==> config.mk <==
export PLATFORM = asap7
export DESIGN_NAME = settings_edit_ctrl
export DESIGN_NICKNAME = d
export VERILOG_FILES = /design/src/rtl/settings_edit_ctrl_pkg.sv /design/src/rtl/settings_edit_ctrl_time_field_editor.sv /design/src/rtl/settings_edit_ctrl.sv
export SDC_FILE = /design/constraint.sdc
export NUM_CORES = 1
export LEC_CHECK = 0
export ABC_AREA = 1
export BUFFER_PORTS_ARGS = -buffer_cell BUFx4_ASAP7_75t_R
export CAP_MARGIN = 20
export CELL_PAD_IN_SITES_DETAIL_PLACEMENT = 1
export CELL_PAD_IN_SITES_GLOBAL_PLACEMENT = 2
export CORE_AREA = 1 1 16.7 16.9
export CORNER = BC
export CTS_BUF_LIST = BUFx8_ASAP7_75t_R
export DETAILED_ROUTE_END_ITERATION = 7
export DIE_AREA = 0 0 17.7 17.9
export PLACE_DENSITY_LB_ADDON = 0.15
export SKIP_CTS_REPAIR_TIMING = 1
export SLEW_MARGIN = 30
export SYNTH_ARGS = -nofsm -noshare
export SYNTH_HDL_FRONTEND = slang
export SYNTH_SLANG_ARGS = --single-unit
==> constraint.sdc <==
# times in ps, capacitances in fF
create_clock -name clk -period 270 [get_ports clk]
set_input_delay 40.5 -clock clk [delete_from_list [all_inputs] [get_ports clk]]
set_output_delay 40.5 -clock clk [all_outputs]
set_load 2 [all_outputs]
==> src/rtl/settings_edit_ctrl_pkg.sv <==
// Shared types and constants for the advanced-settings editor.
package settings_edit_ctrl_pkg;

  typedef enum logic [1:0] {
    ST_IDLE   = 2'd0,
    ST_SEL    = 2'd1,
    ST_EDIT   = 2'd2,
    ST_COMMIT = 2'd3
  } state_t;

  typedef enum logic [1:0] {
    FLD_HOUR = 2'd0,
    FLD_MIN  = 2'd1,
    FLD_SEC  = 2'd2
  } field_t;

  localparam int unsigned TIME_W = 17;

  // Packed time layout {hour, min, sec}
  localparam int unsigned HOUR_HI = 16;
  localparam int unsigned HOUR_LO = 12;
  localparam int unsigned MIN_HI  = 11;
  localparam int unsigned MIN_LO  = 6;
  localparam int unsigned SEC_HI  = 5;
  localparam int unsigned SEC_LO  = 0;

  localparam logic [4:0] HOUR_MAX = 5'd23;
  localparam logic [5:0] MS_MAX   = 6'd59;

  localparam logic [TIME_W-1:0] DEF1_TIME_C = 17'h000C0;  // 0:03:00
  localparam logic [TIME_W-1:0] DEF2_TIME_C = 17'h00005;  // 0:00:05
  localparam logic [TIME_W-1:0] DEF3_TIME_C = 17'h0A000;  // 10:00:00

  // Slot index 1..3 for a one-hot mode button vector, 0 when not exactly one bit set.
  function automatic logic [1:0] slot_of(input logic [2:0] m);
    case (m)
      3'b001:  return 2'd1;
      3'b010:  return 2'd2;
      3'b100:  return 2'd3;
      default: return 2'd0;
    endcase
  endfunction

endpackage

==> src/rtl/settings_edit_ctrl_time_field_editor.sv <==
// Shadow time register with field select, wrap-around increment and slot load.
module time_field_editor
  import settings_edit_ctrl_pkg::*;
(
  input  logic              clk,
  input  logic              rst,
  input  logic              clr,
  input  logic              load,
  input  logic [TIME_W-1:0] load_val,
  input  logic              adv,
  input  logic              inc,
  output logic [TIME_W-1:0] edit_time,
  output logic [1:0]        edit_field
);

  logic [TIME_W-1:0] time_q;
  logic [TIME_W-1:0] inc_val;
  field_t            field_q;
  logic [4:0]        hour;
  logic [5:0]        min;
  logic [5:0]        sec;

  // Increment only the selected field, wrapping at its maximum.
  always_comb begin
    hour    = time_q[HOUR_HI:HOUR_LO];
    min     = time_q[MIN_HI:MIN_LO];
    sec     = time_q[SEC_HI:SEC_LO];
    inc_val = time_q;
    case (field_q)
      FLD_HOUR: inc_val[HOUR_HI:HOUR_LO] = (hour == HOUR_MAX) ? '0 : hour + 5'd1;
      FLD_MIN:  inc_val[MIN_HI:MIN_LO]   = (min == MS_MAX)    ? '0 : min + 6'd1;
      FLD_SEC:  inc_val[SEC_HI:SEC_LO]   = (sec == MS_MAX)    ? '0 : sec + 6'd1;
      default:  inc_val = time_q;
    endcase
  end

  // Shadow register and field pointer; commands arrive already prioritised.
  always_ff @(posedge clk) begin
    if (rst || clr) begin
      time_q  <= '0;
      field_q <= FLD_HOUR;
    end else if (load) begin
      time_q  <= load_val;
      field_q <= FLD_HOUR;
    end else if (adv) begin
      case (field_q)
        FLD_HOUR: field_q <= FLD_MIN;
        FLD_MIN:  field_q <= FLD_SEC;
        default:  field_q <= FLD_HOUR;
      endcase
    end else if (inc) begin
      time_q <= inc_val;
    end
  end

  assign edit_time  = time_q;
  assign edit_field = field_q;

endmodule

==> src/rtl/settings_edit_ctrl.sv <==
// Advanced-settings editor sequencer: slot select, shadow edit, commit, timeout.
module settings_edit_ctrl
  import settings_edit_ctrl_pkg::*;
#(
  parameter int unsigned       TIMEOUT_CYC = 1_000_000_000,
  parameter logic [TIME_W-1:0] DEF1_TIME   = DEF1_TIME_C,
  parameter logic [TIME_W-1:0] DEF2_TIME   = DEF2_TIME_C,
  parameter logic [TIME_W-1:0] DEF3_TIME   = DEF3_TIME_C
)
(
  input  logic              clk,
  input  logic              rst,
  input  logic              settings_en,
  input  logic [2:0]        mode_btn,
  input  logic              field_btn,
  input  logic              inc_btn,
  input  logic              confirm_btn,
  input  logic              init_btn,
  output logic              in_settings_mode,
  output logic [1:0]        state_o,
  output logic [1:0]        edit_slot,
  output logic [1:0]        edit_field,
  output logic [TIME_W-1:0] edit_time,
  output logic              commit_pulse,
  output logic [TIME_W-1:0] slot1_time,
  output logic [TIME_W-1:0] slot2_time,
  output logic [TIME_W-1:0] slot3_time
);

  localparam logic [31:0] TO_LAST = 32'(TIMEOUT_CYC - 1);

  state_t            state_q, state_n;
  logic [31:0]       idle_cnt;
  logic              any_btn;
  logic              timeout_hit;
  logic [1:0]        mode_slot;
  logic [TIME_W-1:0] load_val;
  logic              ed_clr, ed_load, ed_adv, ed_inc;
  logic              slot_wr, slots_init;

  // Next state and one-hot editor commands; only the highest-priority event acts.
  always_comb begin
    state_n     = state_q;
    ed_clr      = 1'b0;
    ed_load     = 1'b0;
    ed_adv      = 1'b0;
    ed_inc      = 1'b0;
    slot_wr     = 1'b0;
    slots_init  = 1'b0;
    mode_slot   = slot_of(mode_btn);
    any_btn     = (|mode_btn) | field_btn | inc_btn | confirm_btn | init_btn;
    timeout_hit = (idle_cnt == TO_LAST);
    case (state_q)
      ST_IDLE: begin
        if (settings_en) state_n = ST_SEL;
      end
      ST_SEL, ST_EDIT: begin
        if (!settings_en) begin
          state_n = ST_IDLE;
          ed_clr  = 1'b1;
        end else if (init_btn) begin
          state_n    = ST_SEL;
          slots_init = 1'b1;
          ed_clr     = 1'b1;
        end else if (confirm_btn) begin
          if (state_q == ST_EDIT) state_n = ST_COMMIT;
        end else if (mode_slot != 2'd0) begin
          state_n = ST_EDIT;
          ed_load = 1'b1;
        end else if (field_btn) begin
          ed_adv = (state_q == ST_EDIT);
        end else if (inc_btn) begin
          ed_inc = (state_q == ST_EDIT);
        end else if (!any_btn && timeout_hit) begin
          state_n = ST_IDLE;
          ed_clr  = 1'b1;
        end
      end
      ST_COMMIT: begin
        // A concurrent init wins over the write; a dropped enable still lets the write land.
        if (settings_en && init_btn) begin
          state_n    = ST_SEL;
          slots_init = 1'b1;
          ed_clr     = 1'b1;
        end else begin
          slot_wr = 1'b1;
          ed_clr  = 1'b1;
          state_n = settings_en ? ST_SEL : ST_IDLE;
        end
      end
      default: state_n = ST_IDLE;
    endcase
  end

  // Source value for a slot load.
  always_comb begin
    case (mode_slot)
      2'd1:    load_val = slot1_time;
      2'd2:    load_val = slot2_time;
      2'd3:    load_val = slot3_time;
      default: load_val = '0;
    endcase
  end

  // State register and registered status outputs.
  always_ff @(posedge clk) begin
    if (rst) begin
      state_q          <= ST_IDLE;
      in_settings_mode <= 1'b0;
      commit_pulse     <= 1'b0;
    end else begin
      state_q          <= state_n;
      in_settings_mode <= (state_n != ST_IDLE);
      commit_pulse     <= slot_wr;
    end
  end

  // Slot currently being edited.
  always_ff @(posedge clk) begin
    if (rst || ed_clr) begin
      edit_slot <= '0;
    end else if (ed_load) begin
      edit_slot <= mode_slot;
    end
  end

  // Committed slot values.
  always_ff @(posedge clk) begin
    if (rst || slots_init) begin
      slot1_time <= DEF1_TIME;
      slot2_time <= DEF2_TIME;
      slot3_time <= DEF3_TIME;
    end else if (slot_wr) begin
      case (edit_slot)
        2'd1:    slot1_time <= edit_time;
        2'd2:    slot2_time <= edit_time;
        2'd3:    slot3_time <= edit_time;
        default: ;
      endcase
    end
  end

  // Inactivity counter, running only while waiting in SEL/EDIT.
  always_ff @(posedge clk) begin
    if (rst || any_btn || timeout_hit ||
        state_q == ST_IDLE || state_q == ST_COMMIT) begin
      idle_cnt <= '0;
    end else begin
      idle_cnt <= idle_cnt + 32'd1;
    end
  end

  time_field_editor u_editor (
    .clk        (clk),
    .rst        (rst),
    .clr        (ed_clr),
    .load       (ed_load),
    .load_val   (load_val),
    .adv        (ed_adv),
    .inc        (ed_inc),
    .edit_time  (edit_time),
    .edit_field (edit_field)
  );

  assign state_o = state_q;

endmodule

==> results of run 1 <==
layer usage:
layer	share of wire	GRT usage
M2	0.40	0.186
M3	0.53	0.192
M4	0.041	0.0229
M5	0.026	0.0181
M6	0	0
M7	0	0
kinds of logic (layout without fill, tap and decap cells):
logic type      after synthesis  after routing  share of synthesized area
compound gates              177            177                      0.211
buf+inv                     163            247                     0.0896
xor+xnor                      5              5                    0.00872
flops                       108            108                      0.343
simple gates                339            339                      0.348
where the power goes:
group / switching (mW) / leakage (nW) / internal [mW]
Clock: 0.223 / 1.86 / 0.181
Combinational: 0.0409 / 50.2 / 0.0282
Sequential: 0.00155 / 17.6 / 0.602
per-stage QoR:
step / setup WS, ps / utilization / cell area (um^2)
after floorplan: 52.2 / - / 91.9
final: 28.7 / 0.430 / 105
after CTS: 29.7 / 0.430 / 105
after global placement: 15.9 / 0.421 / 103
after detailed placement: 12.3 / 0.421 / 103
after global routing: 17.6 / 0.430 / 105
cells in the mapped netlist:
library cell | instances | area [um^2]
NAND2x1 | 92 | 8.05
AND3x1 | 30 | 2.62
AOI21x1 | 20 | 2.33
AOI211x1 | 1 | 0.175
AND2x2 | 26 | 2.27
AOI221x1 | 1 | 0.204
OR3x1 | 1 | 0.0875
AO22x1 | 3 | 0.394
AOI22x1 | 3 | 0.437
OR4x1 | 10 | 1.02
XNOR2x2 | 1 | 0.160
BUFx2 | 25 | 1.82
OAI21x1 | 35 | 4.08
AO21x1 | 19 | 1.66
NOR3x1 | 11 | 1.76
AND4x1 | 2 | 0.204
OR2x2 | 2 | 0.175
OA211x2 | 15 | 1.75
OAI22x1 | 4 | 0.583
DFFHQNx1 | 108 | 31.5
BUFx3 | 6 | 0.525
NAND2x2 | 3 | 0.437
OA21x2 | 76 | 7.76
INVx1 | 130 | 5.69
NOR2x1 | 147 | 12.9
NOR2x2 | 2 | 0.292
XOR2x2 | 4 | 0.642
NAND3x2 | 1 | 0.292
INVx2 | 1 | 0.0583
BUFx6f | 1 | 0.146
NAND3x1 | 12 | 1.92
state kept, by name (all words and copies together), names as in the netlist:
name,flops
in_settings_mode,1
commit_pulse,1
u_editor.edit_field,2
slot2_time,17
state_o,2
slot3_time,17
idle_cnt,32
edit_slot,2
u_editor.edit_time,17
slot1_time,17
path summary, 6_finish.rpt:
path / start / end / slack (ps) / cells past startpoint
setup / recovery: state_o[0] / u_editor.edit_time[15] / 29 / 8
hold / removal: rst / commit_pulse / 9 / 2
hold reg to reg: idle_cnt[24] / idle_cnt[24] / 44 / 1
setup reg to reg: state_o[0] / u_editor.edit_time[15] / 29 / 8
cell type report:
| class | instances | area share |
|---|---|---|
| Timing Repair Buffer | 101 | 0.0984 |
| Clock buffer | 10 | 0.0166 |
| Inverter | 131 | 0.0545 |
| Multi-Input combinational cell | 521 | 0.495 |
| Sequential cell | 108 | 0.299 |
| Clock inverter | 5 | 0.00429 |
| Tap cell | 116 | 0.0321 |
==> summary.txt, run 1 <==
Worst setup path
  – WP buf/inv: 1
  – CP dominant cell by count: NOR2x1
  – Crit Path Class: reg -> reg
  – CP top delay family: simple AND/OR/NAND/NOR gates
  – CP cell instances: AND2x2, NOR3x1, OAI21x1, INVx2, NOR2x1, NOR2x1, NOR2x1, NOR2x1
  – CP Data Arrival Time: 275 ps
  – Startpoint Class: flip-flop
  – Worst path slowest cell: DFFHQNx1
  – Worst path max stage delay: 53 ps
  – Critical path required time: 304 ps
  – Crit path max fanout: 20
  – Crit path capture type: flip-flop

Pwr
  – Peak supply drop: 4420 uV
  – Tot Pwr: 1.08 mW
  – Power Dens Cells: 10200 nW/um^2
  – Leakage power: 69.6 nW

CTS
  – Root buffer cell: BUFx8
  – Inserted Clock Buffers: 9
  – Bufs on Longest Clock Path: 2
  – Clock slew at reported path FFs: 15 ps
  – CTS tree: built
  – H-tree levels: 3
  – Clock Sinks: 108
  – Worst-Skew Late Latency: 45 ps

Outcome
  – Status: complete, no violations

Worst hold path
  – Min-Delay Path Class: in -> reg

Route
  – Routed Antenna Nets: 0
  – Final wirelength: 2250 um
  – WL M2: 905 um
  – DRC viols: 0
  – Routed M4 length: 92 um
  – DR WL M3: 1190 um
  – Via density: 6.62
  – Wirelength per Cell: 2.26 um
  – DR vias: 6564
  – 1st-pass router iterations: 2
  – DRT iter0 DRCs: 73

Place
  – DP Cell Count: 977
  – Gpl congestion: 0.550
  – Post-DP HPWL: 1740 um
  – # port buffers: 85

Timing
  – Worst hold margin: 8.58 ps
  – Max Transition Viols Final: 0
  – Final Cycle Share: 0.894
  – Hold Vio Cnt, Final: 0
  – Min Tclk post-route: 241 ps
  – Clk_skew: 4.08 ps
  – Unrepaired setup endpoints after global routing: false
  – Max transition margin: 0.729
  – Setup-failing EPs final: 0
  – Maximum clock rate: 4140 MHz
  – Aggregate negative setup slack: 0 ps
  – Least-Margin Pin Slew: 86.8 ps

Logic synthesis
  – #FFs+latches synth: 108
  – Sequential area share after synthesis: 0.343
  – Ys Warns: 1
  – Synthesized Nets: 802
  – Netlist Area Pre-Place: 91.9 um^2
  – Synth Area per Inst: 0.116 um^2
  – Post-synth cell types: 31
  – Post-Syn Instances: 792

Cells and area
  – Share of layout cells above drive strength 1: 0.282
  – Area of the multi-input gates: 52.2 um^2
  – Final Non-Filler Cells: 992
  – # diodes: 0
  – Synth-to-layout area growth: 14.6%
  – Final #Nets: 882
  – Number of fill cells: 1612
  – Most common cell after layout, fill and taps aside: NOR2x1
  – Most frequent cells in the layout: NOR2x1, INVx1, DFFHQNx1
  – Sequential cell area: 31.5 um^2

Floorplan
  – Starting Density: 0.375
  – Core box area: 245 um^2
  – I/O Pins: 86
  – Cell Rows: 58
  – Die W: 17.7 um
  – Die Ht: 17.9 um
  – Die ar.: 317 um^2

Flow run
  – Max Cap Viol: 0

GRT
  – Largest net degree at the start of global routing: 35
  – GRT Overall Usage: 0.0870
  – Global-route wire length before repair: 3520 um
  – Number of global-route vias before repair: 6627
  – GRT overflow: 0
(Power assumes the default switching activity.)
==> inputs of run 2 (changes only) <==
CORE_AREA = 2.5 2.5 17.6 17.8   (was 1 1 16.7 16.9)
DIE_AREA = 0 0 20.1 20.3   (was 0 0 17.7 17.9)
REMOVE_ABC_BUFFERS = 1   (was default)
clock period = 280 ps   (was 270 ps; I/O delays follow)
==> run 2 against run 1 <==
  * Critical path depth is 2 higher
  * Combinational power is 4.6% lower
  * Final area is 0.55% lower
  * Largest cell class unchanged
==> summary.txt, run 2 (synthesis results as in run 1) <==
CTS
  – Root buffer cell: BUFx8
  – CTS tree: built
  – Bufs on Longest Clock Path: 2 (unchanged)
  – Inserted Clock Buffers: 9 (unchanged)
  – H-tree levels: 3 (unchanged)
  – Clock Sinks: 108 (unchanged)
  – Worst-Skew Late Latency: 44 ps (about the same)
  – Clock slew at reported path FFs: 16 ps (about the same)

Cells and area
  – Most flop-heavy register: idle_cnt
  – Most frequent cells in the layout: NOR2x1, INVx1, DFFHQNx1
  – Share of layout cells above drive strength 1: 0.281 (-0.00114)
  – Number of fill cells: 1540 (-4.5%)
  – Synth-to-layout area growth: 14.0%
  – Max FFs per register: 32 (unchanged)
  – Most common cell after layout, fill and taps aside: NOR2x1
  – Final #Nets: 882 (unchanged)
  – # diodes: 0 (unchanged)

Route
  – WL M2: 903 um (-0.22%)
  – Final wirelength: 2360 um (+5.2%)
  – Highest Signal Layer: M5
  – Via density: 6.72 (+1.6%)
  – DRC viols: 0 (unchanged)
  – Wirelength per Cell: 2.40 um (+5.9%)
  – 1st-pass router iterations: 4 (+2)
  – DRT iter0 DRCs: 81 (+11%)
  – DR vias: 6626 (+0.94%)
  – Routed Antenna Nets: 0 (unchanged)
  – Routed M4 length: 181 um (+97%)
  – DR WL M3: 1210 um (+1.8%)

Pwr
  – Psw: 0.245 mW (-7.7%)
  – Seq pwr share: 0.578 (+0.017)
  – Peak supply drop: 3940 uV (-11%)
  – Sw Ratio: 0.243 (-0.00339)
  – Comb power frac: 0.065 (about the same)
  – Clk pwr share: 0.356 (-0.019)
  – Power Dens Cells: 9610 nW/um^2 (-5.9%)
  – Leakage power: 69.1 nW (-0.75%)
  – P_int: 0.762 mW (-6.0%)

Timing
  – Setup-failing EPs final: 0 (unchanged)
  – Final Cycle Share: 0.854 (-0.0399)
  – Max transition margin: 0.613 (-0.116)
  – Min Tclk post-route: 239 ps (-2.24 ps)
  – Unrepaired setup endpoints after global routing: false
  – Worst hold margin: 10.9 ps (+2.29 ps)
  – Hold Vio Cnt, Final: 0 (unchanged)
  – Least-Margin Pin Slew: 124 ps (+37.1 ps)
  – PnR worst setup slack: 41.0 ps (+12.2 ps)
  – Clk_skew: 3.95 ps (-0.138 ps)
  – Max Transition Viols Final: 0 (unchanged)
  – Maximum clock rate: 4180 MHz (+0.94%)

Place
  – Setup WS pre-CTS: 16.3 ps (+4.01 ps)
  – Post-DP HPWL: 1850 um (+6.4%)
  – Gpl congestion: 0.540 (-1.7%)
  – # port buffers: 85 (unchanged)

Worst setup path
  – Worst Setup SP: idle_cnt[6]
  – Critical path required time: 314 ps (+10 ps)
  – Crit path max fanout: 20 (unchanged)
  – Crit path to: idle_cnt[15]
  – Worst r2r src: idle_cnt[6]
  – Worst R2R End: idle_cnt[15]
  – Worst path slowest cell: DFFHQNx1
  – Worst path max stage delay: 51 ps (-2 ps)
  – Crit Path Class: reg -> reg
  – CP Data Arrival Time: 273 ps (-2 ps)
  – Crit path capture type: flip-flop
  – R2R cell count: 10 (+2)
  – CP cell instances: NOR2x1, NAND2x1, NOR2x1, NAND2x1, NOR2x1, INVx1, NAND2x1, INVx1, BUFx3, AND3x1
  – Startpoint Class: flip-flop
  – R2R Setup Slk: 41 ps (+12 ps)

Flow run
  – Max Cap Viol: 0 (unchanged)

Outcome
  – Status: complete, no violations

GRT
  – Number of global-route vias before repair: 6562 (-0.98%)
  – GRT Overall Usage: 0.0698 (-0.0172)
  – Largest net degree at the start of global routing: 28 (-20%)
  – GRT overflow: 0 (unchanged)
  – Global-route wire length before repair: 3630 um (+3.1%)

Floorplan
  – Die Ht: 20.3 um (+13%)
  – I/O Pins: 86 (unchanged)
  – Starting Density: 0.412 (+0.0375)
  – Die W: 20.1 um (+14%)
  – Cell Rows: 55 (-5.2%)
  – Die ar.: 408 um^2 (+29%)
  – Core box area: 223 um^2 (-9.1%)

Worst hold path
  – Min-Delay Path Class: in -> reg
  – Hold path start: rst
## run 2: final cells by class
type,count,area (um^2),share of cell area
multi-input cells,521,52.2,0.498
flip-flops and latches,108,31.5,0.301
repair buffers,101,10.2,0.0973
inverters,131,5.74,0.0548
well taps,110,3.21,0.0306
clock buffers,9,1.57,0.0150
clock inverters,6,0.394,0.00376
## run 2: worst min path at each step
stage | cells after the start | endpoint | slack, ps
2_1_floorplan | 1 | commit_pulse | 38
3_3_place_gp | 1 | idle_cnt[24] | 43
3_5_place_dp | 1 | idle_cnt[24] | 43
4_1_cts | 2 | commit_pulse | 8
5_1_grt | 2 | commit_pulse | 9
6_report | 2 | commit_pulse | 11
## run 2: power by group through the flow
stage	registers (mW)	clock network [mW]	logic [mW]
6_report	0.582	0.359	0.0659
5_1_grt	0.582	0.377	0.0686
4_1_cts	0.583	0.365	0.0662
3_5_place_dp	0.603	0	0.0660
3_3_place_gp	0.603	0	0.0653
2_1_floorplan	0.603	0	0.0475
## run 2: critical path: cells and delay by family (launching register included)
kind          cells  cell delay (ps)
simple gates      7              122
buf+inv           3               52
flops             1               51
## run 2: through the flow
step	instance area, um^2	setup TNS, ps	utilization	cells	power (mW)
after floorplan	89.4	-960	-	760	0.651
after global placement	103	0	0.461	971	0.669
after detailed placement	103	0	0.461	971	0.669
after CTS	105	0	0.470	986	1.01
after global routing	105	0	0.470	986	1.03
final	105	0	0.470	986	1.01
## run 2: per-layer routing
layer,GRT usage,vias to the layer above
M1,-,2658
M2,0.141,3674
M3,0.152,225
M4,0.0277,69
M5,0.0158,0
M6,0,0
M7,0,-
==> inputs of run 3 (changes only) <==
ABC_AREA = default   (was 1)
CORE_AREA = 2.5 2.5 16.5 16.7   (was 2.5 2.5 17.6 17.8)
DIE_AREA = 0 0 19 19.2   (was 0 0 20.1 20.3)
==> run 3 against run 2 <==
  * Synthesized area fell by 12%
  * Clock power rose by 16%
  * Setup slack got worse by 12 ps
  * Hold slack improved by 1.5 ps
  * Register-to-register slack got worse by 12 ps
  * Non-clock buffer count rose by 5
  * Largest power group unchanged
==> summary.txt, run 3 <==
Logic synthesis
  – Synth top cells by count: DFFHQNx1, INVx1, NAND2x1, OA211x2, BUFx2
  – Largest area contributor in the netlist: DFFHQNx1
  – #FFs+latches synth: 108 (unchanged)
  – Post-Syn Instances: 639 (-19%)
  – Synth Area per Inst: 0.126 um^2 (+8.9%)
  – Area share of the largest cell type after synthesis: 0.390 (+0.0473)
  – Post-synth cell types: 34 (+9.7%)
  – Ys flop type: DFFHQNx1
  – Netlist Area Pre-Place: 80.8 um^2 (-12%)
  – Ys Warns: 1 (unchanged)
  – Sequential area share after synthesis: 0.390 (+0.0473)
  – Count leader, synth: DFFHQNx1
  – Fraction of registers with async set/reset: 0 (unchanged)
  – Top cells by area, synth: DFFHQNx1, OA211x2, NAND2x1

Cells and area
  – Sequential cell area: 31.5 um^2 (unchanged)
  – Layout Utilization: 0.488 (+0.0182)
  – Share of layout cells above drive strength 1: 0.356 (+0.0748)
  – Most common cell after layout, fill and taps aside: DFFHQNx1
  – Most frequent cells in the layout: DFFHQNx1, INVx1, BUFx4
  – Max FFs per register: 32 (unchanged)
  – # diodes: 0 (unchanged)
  – Final Non-Filler Cells: 819 (-17%)
  – Synth-to-layout area growth: 16.0%
  – Final #Nets: 722 (-18%)
  – Most flop-heavy register: idle_cnt
  – Area of the multi-input gates: 42.0 um^2 (-20%)
  – Number of fill cells: 1286 (-16%)

Route
  – DR vias: 5935 (-10%)
  – Wirelength per Cell: 2.47 um (+3.2%)
  – Final wirelength: 2030 um (-14%)
  – DRC viols: 0 (unchanged)
  – DRT iter0 DRCs: 134 (+65%)
  – 1st-pass router iterations: 4 (unchanged)
  – Via density: 7.25 (+7.8%)
  – Routed Antenna Nets: 0 (unchanged)

Worst setup path
  – Crit path max fanout: 7 (-65%)
  – Worst R2R End: idle_cnt[29]
  – Crit path capture type: flip-flop
  – Crit Path Class: reg -> reg
  – R2R cell count: 6 (-4)
  – Worst path slowest cell: DFFHQNx1
  – R2R Setup Slk: 29 ps (-12 ps)
  – Critical path required time: 316 ps (about the same)
  – Worst r2r src: idle_cnt[0]
  – CP cell instances: OR5x1, OR3x1, OR3x2, OR4x1, XOR2x2, AND2x4
  – Worst path max stage delay: 49 ps (-2 ps)
  – Startpoint Class: flip-flop
  – CP Data Arrival Time: 286 ps (+13 ps)

Floorplan
  – Starting Density: 0.421 (+0.00874)
  – Die ar.: 365 um^2 (-11%)
  – Die W: 19 um (-5.5%)
  – Core box area: 192 um^2 (-14%)
  – Die Ht: 19.2 um (-5.4%)
  – Cell Rows: 51 (-7.3%)
  – I/O Pins: 86 (unchanged)

Place
  – DP Cell Count: 803 (-17%)
  – Post-DP HPWL: 1500 um (-19%)
  – # port buffers: 85 (unchanged)
  – Gpl congestion: 0.536 (-0.69%)

Pwr
  – Peak supply drop: 3610 uV (-8.4%)
  – Leakage power: 63.3 nW (-8.4%)
  – Power Dens Cells: 11200 nW/um^2 (+17%)

Timing
  – Aggregate negative setup slack: 0 ps (unchanged)
  – Hold Vio Cnt, Final: 0 (unchanged)
  – Clk_skew: 4.40 ps (+0.454 ps)
  – Least-Margin Pin Slew: 132 ps (+7.92 ps)
  – Unrepaired setup endpoints after global routing: false
  – Setup-failing EPs final: 0 (unchanged)
  – Maximum clock rate: 3990 MHz (-4.7%)
  – Worst hold margin: 12.4 ps (+1.54 ps)
  – Min Tclk post-route: 251 ps (+11.9 ps)
  – Max Transition Viols Final: 0 (unchanged)
  – Final Cycle Share: 0.896 (+0.0424)
  – Max transition margin: 0.588 (-0.0247)

CTS
  – Clock Sinks: 108 (unchanged)
  – Clock slew at reported path FFs: 16 ps (about the same)
  – Inserted Clock Buffers: 9 (unchanged)
  – H-tree levels: 3 (unchanged)
  – Worst-Skew Late Latency: 45 ps (about the same)
  – Root buffer cell: BUFx8
  – CTS tree: built
  – Bufs on Longest Clock Path: 2 (unchanged)

Worst hold path
  – Hold path start: rst
  – Min-Delay Path Class: in -> reg
  – Endpoint, Worst Hold: commit_pulse
  – Hold path depth: 2 (unchanged)

GRT
  – GRT Overall Usage: 0.0666 (-0.00321)
  – Global-route wire length before repair: 3150 um (-13%)
  – Largest net degree at the start of global routing: 52 (+86%)
  – Number of global-route vias before repair: 5838 (-11%)
  – GRT overflow: 0 (unchanged)

Outcome
  – Status: complete, no violations

Flow run
  – Max Cap Viol: 0 (unchanged)
-- run 3: logic make-up (layout without fill, tap and decap cells) --
kind of cell | after synthesis | in the layout | share of synthesized area
compound gates | 143 | 143 | 0.218
flops | 108 | 108 | 0.390
simple gates | 239 | 239 | 0.272
xor+xnor | 15 | 15 | 0.0300
buf+inv | 134 | 212 | 0.0904
-- run 3: routing by layer --
metal  routed length (um)  part of all wire  global-route usage
M2                    818              0.40               0.141
M3                   1010              0.50               0.141
M6                      0                 0                   0
M5                     84             0.041              0.0214
M7                      0                 0                   0
M4                    114             0.056              0.0184
-- run 3: power by group --
| part | internal [mW] | switching [mW] |
|---|---|---|
| combinational | 0.0184 | 0.0317 |
| sequential | 0.581 | 0.00253 |
| clock | 0.193 | 0.225 |
-- run 3: area by class of cell --
type / count / share of cell area
multi-input cells: 397 / 0.448
flip-flops and latches: 108 / 0.336
repair buffers: 106 / 0.113
inverters: 90 / 0.0420
well taps: 102 / 0.0318
clock buffers: 11 / 0.0205
clock inverters: 5 / 0.00778
-- run 3: stage by stage --
step / power, mW / worst slack (ps) / area [um^2]
final: 1.05 / 29.1 / 93.7
after global routing: 1.07 / 22.1 / 93.7
after CTS: 1.06 / 29.3 / 93.7
after detailed placement: 0.655 / 26.3 / 91.0
after global placement: 0.655 / 29.3 / 91.0
after floorplan: 0.634 / 27.2 / 77.4
-- run 3: worst max-delay path, delay by kind of cell, from the launching register on --
kind	cells	cell delay, ps
xor+xnor	1	28
simple gates	5	163
flops	1	49
-- run 3: worst max path at each step --
stage                            from           end  slack, ps  cells after the start
after floorplan           idle_cnt[0]  idle_cnt[29]         27                      6
after global routing      idle_cnt[0]  idle_cnt[29]         22                      6
after CTS                 idle_cnt[0]  idle_cnt[29]         29                      6
after global placement    idle_cnt[0]  idle_cnt[29]         29                      6
after detailed placement  idle_cnt[0]  idle_cnt[29]         26                      6
final                     idle_cnt[0]  idle_cnt[29]         29                      6
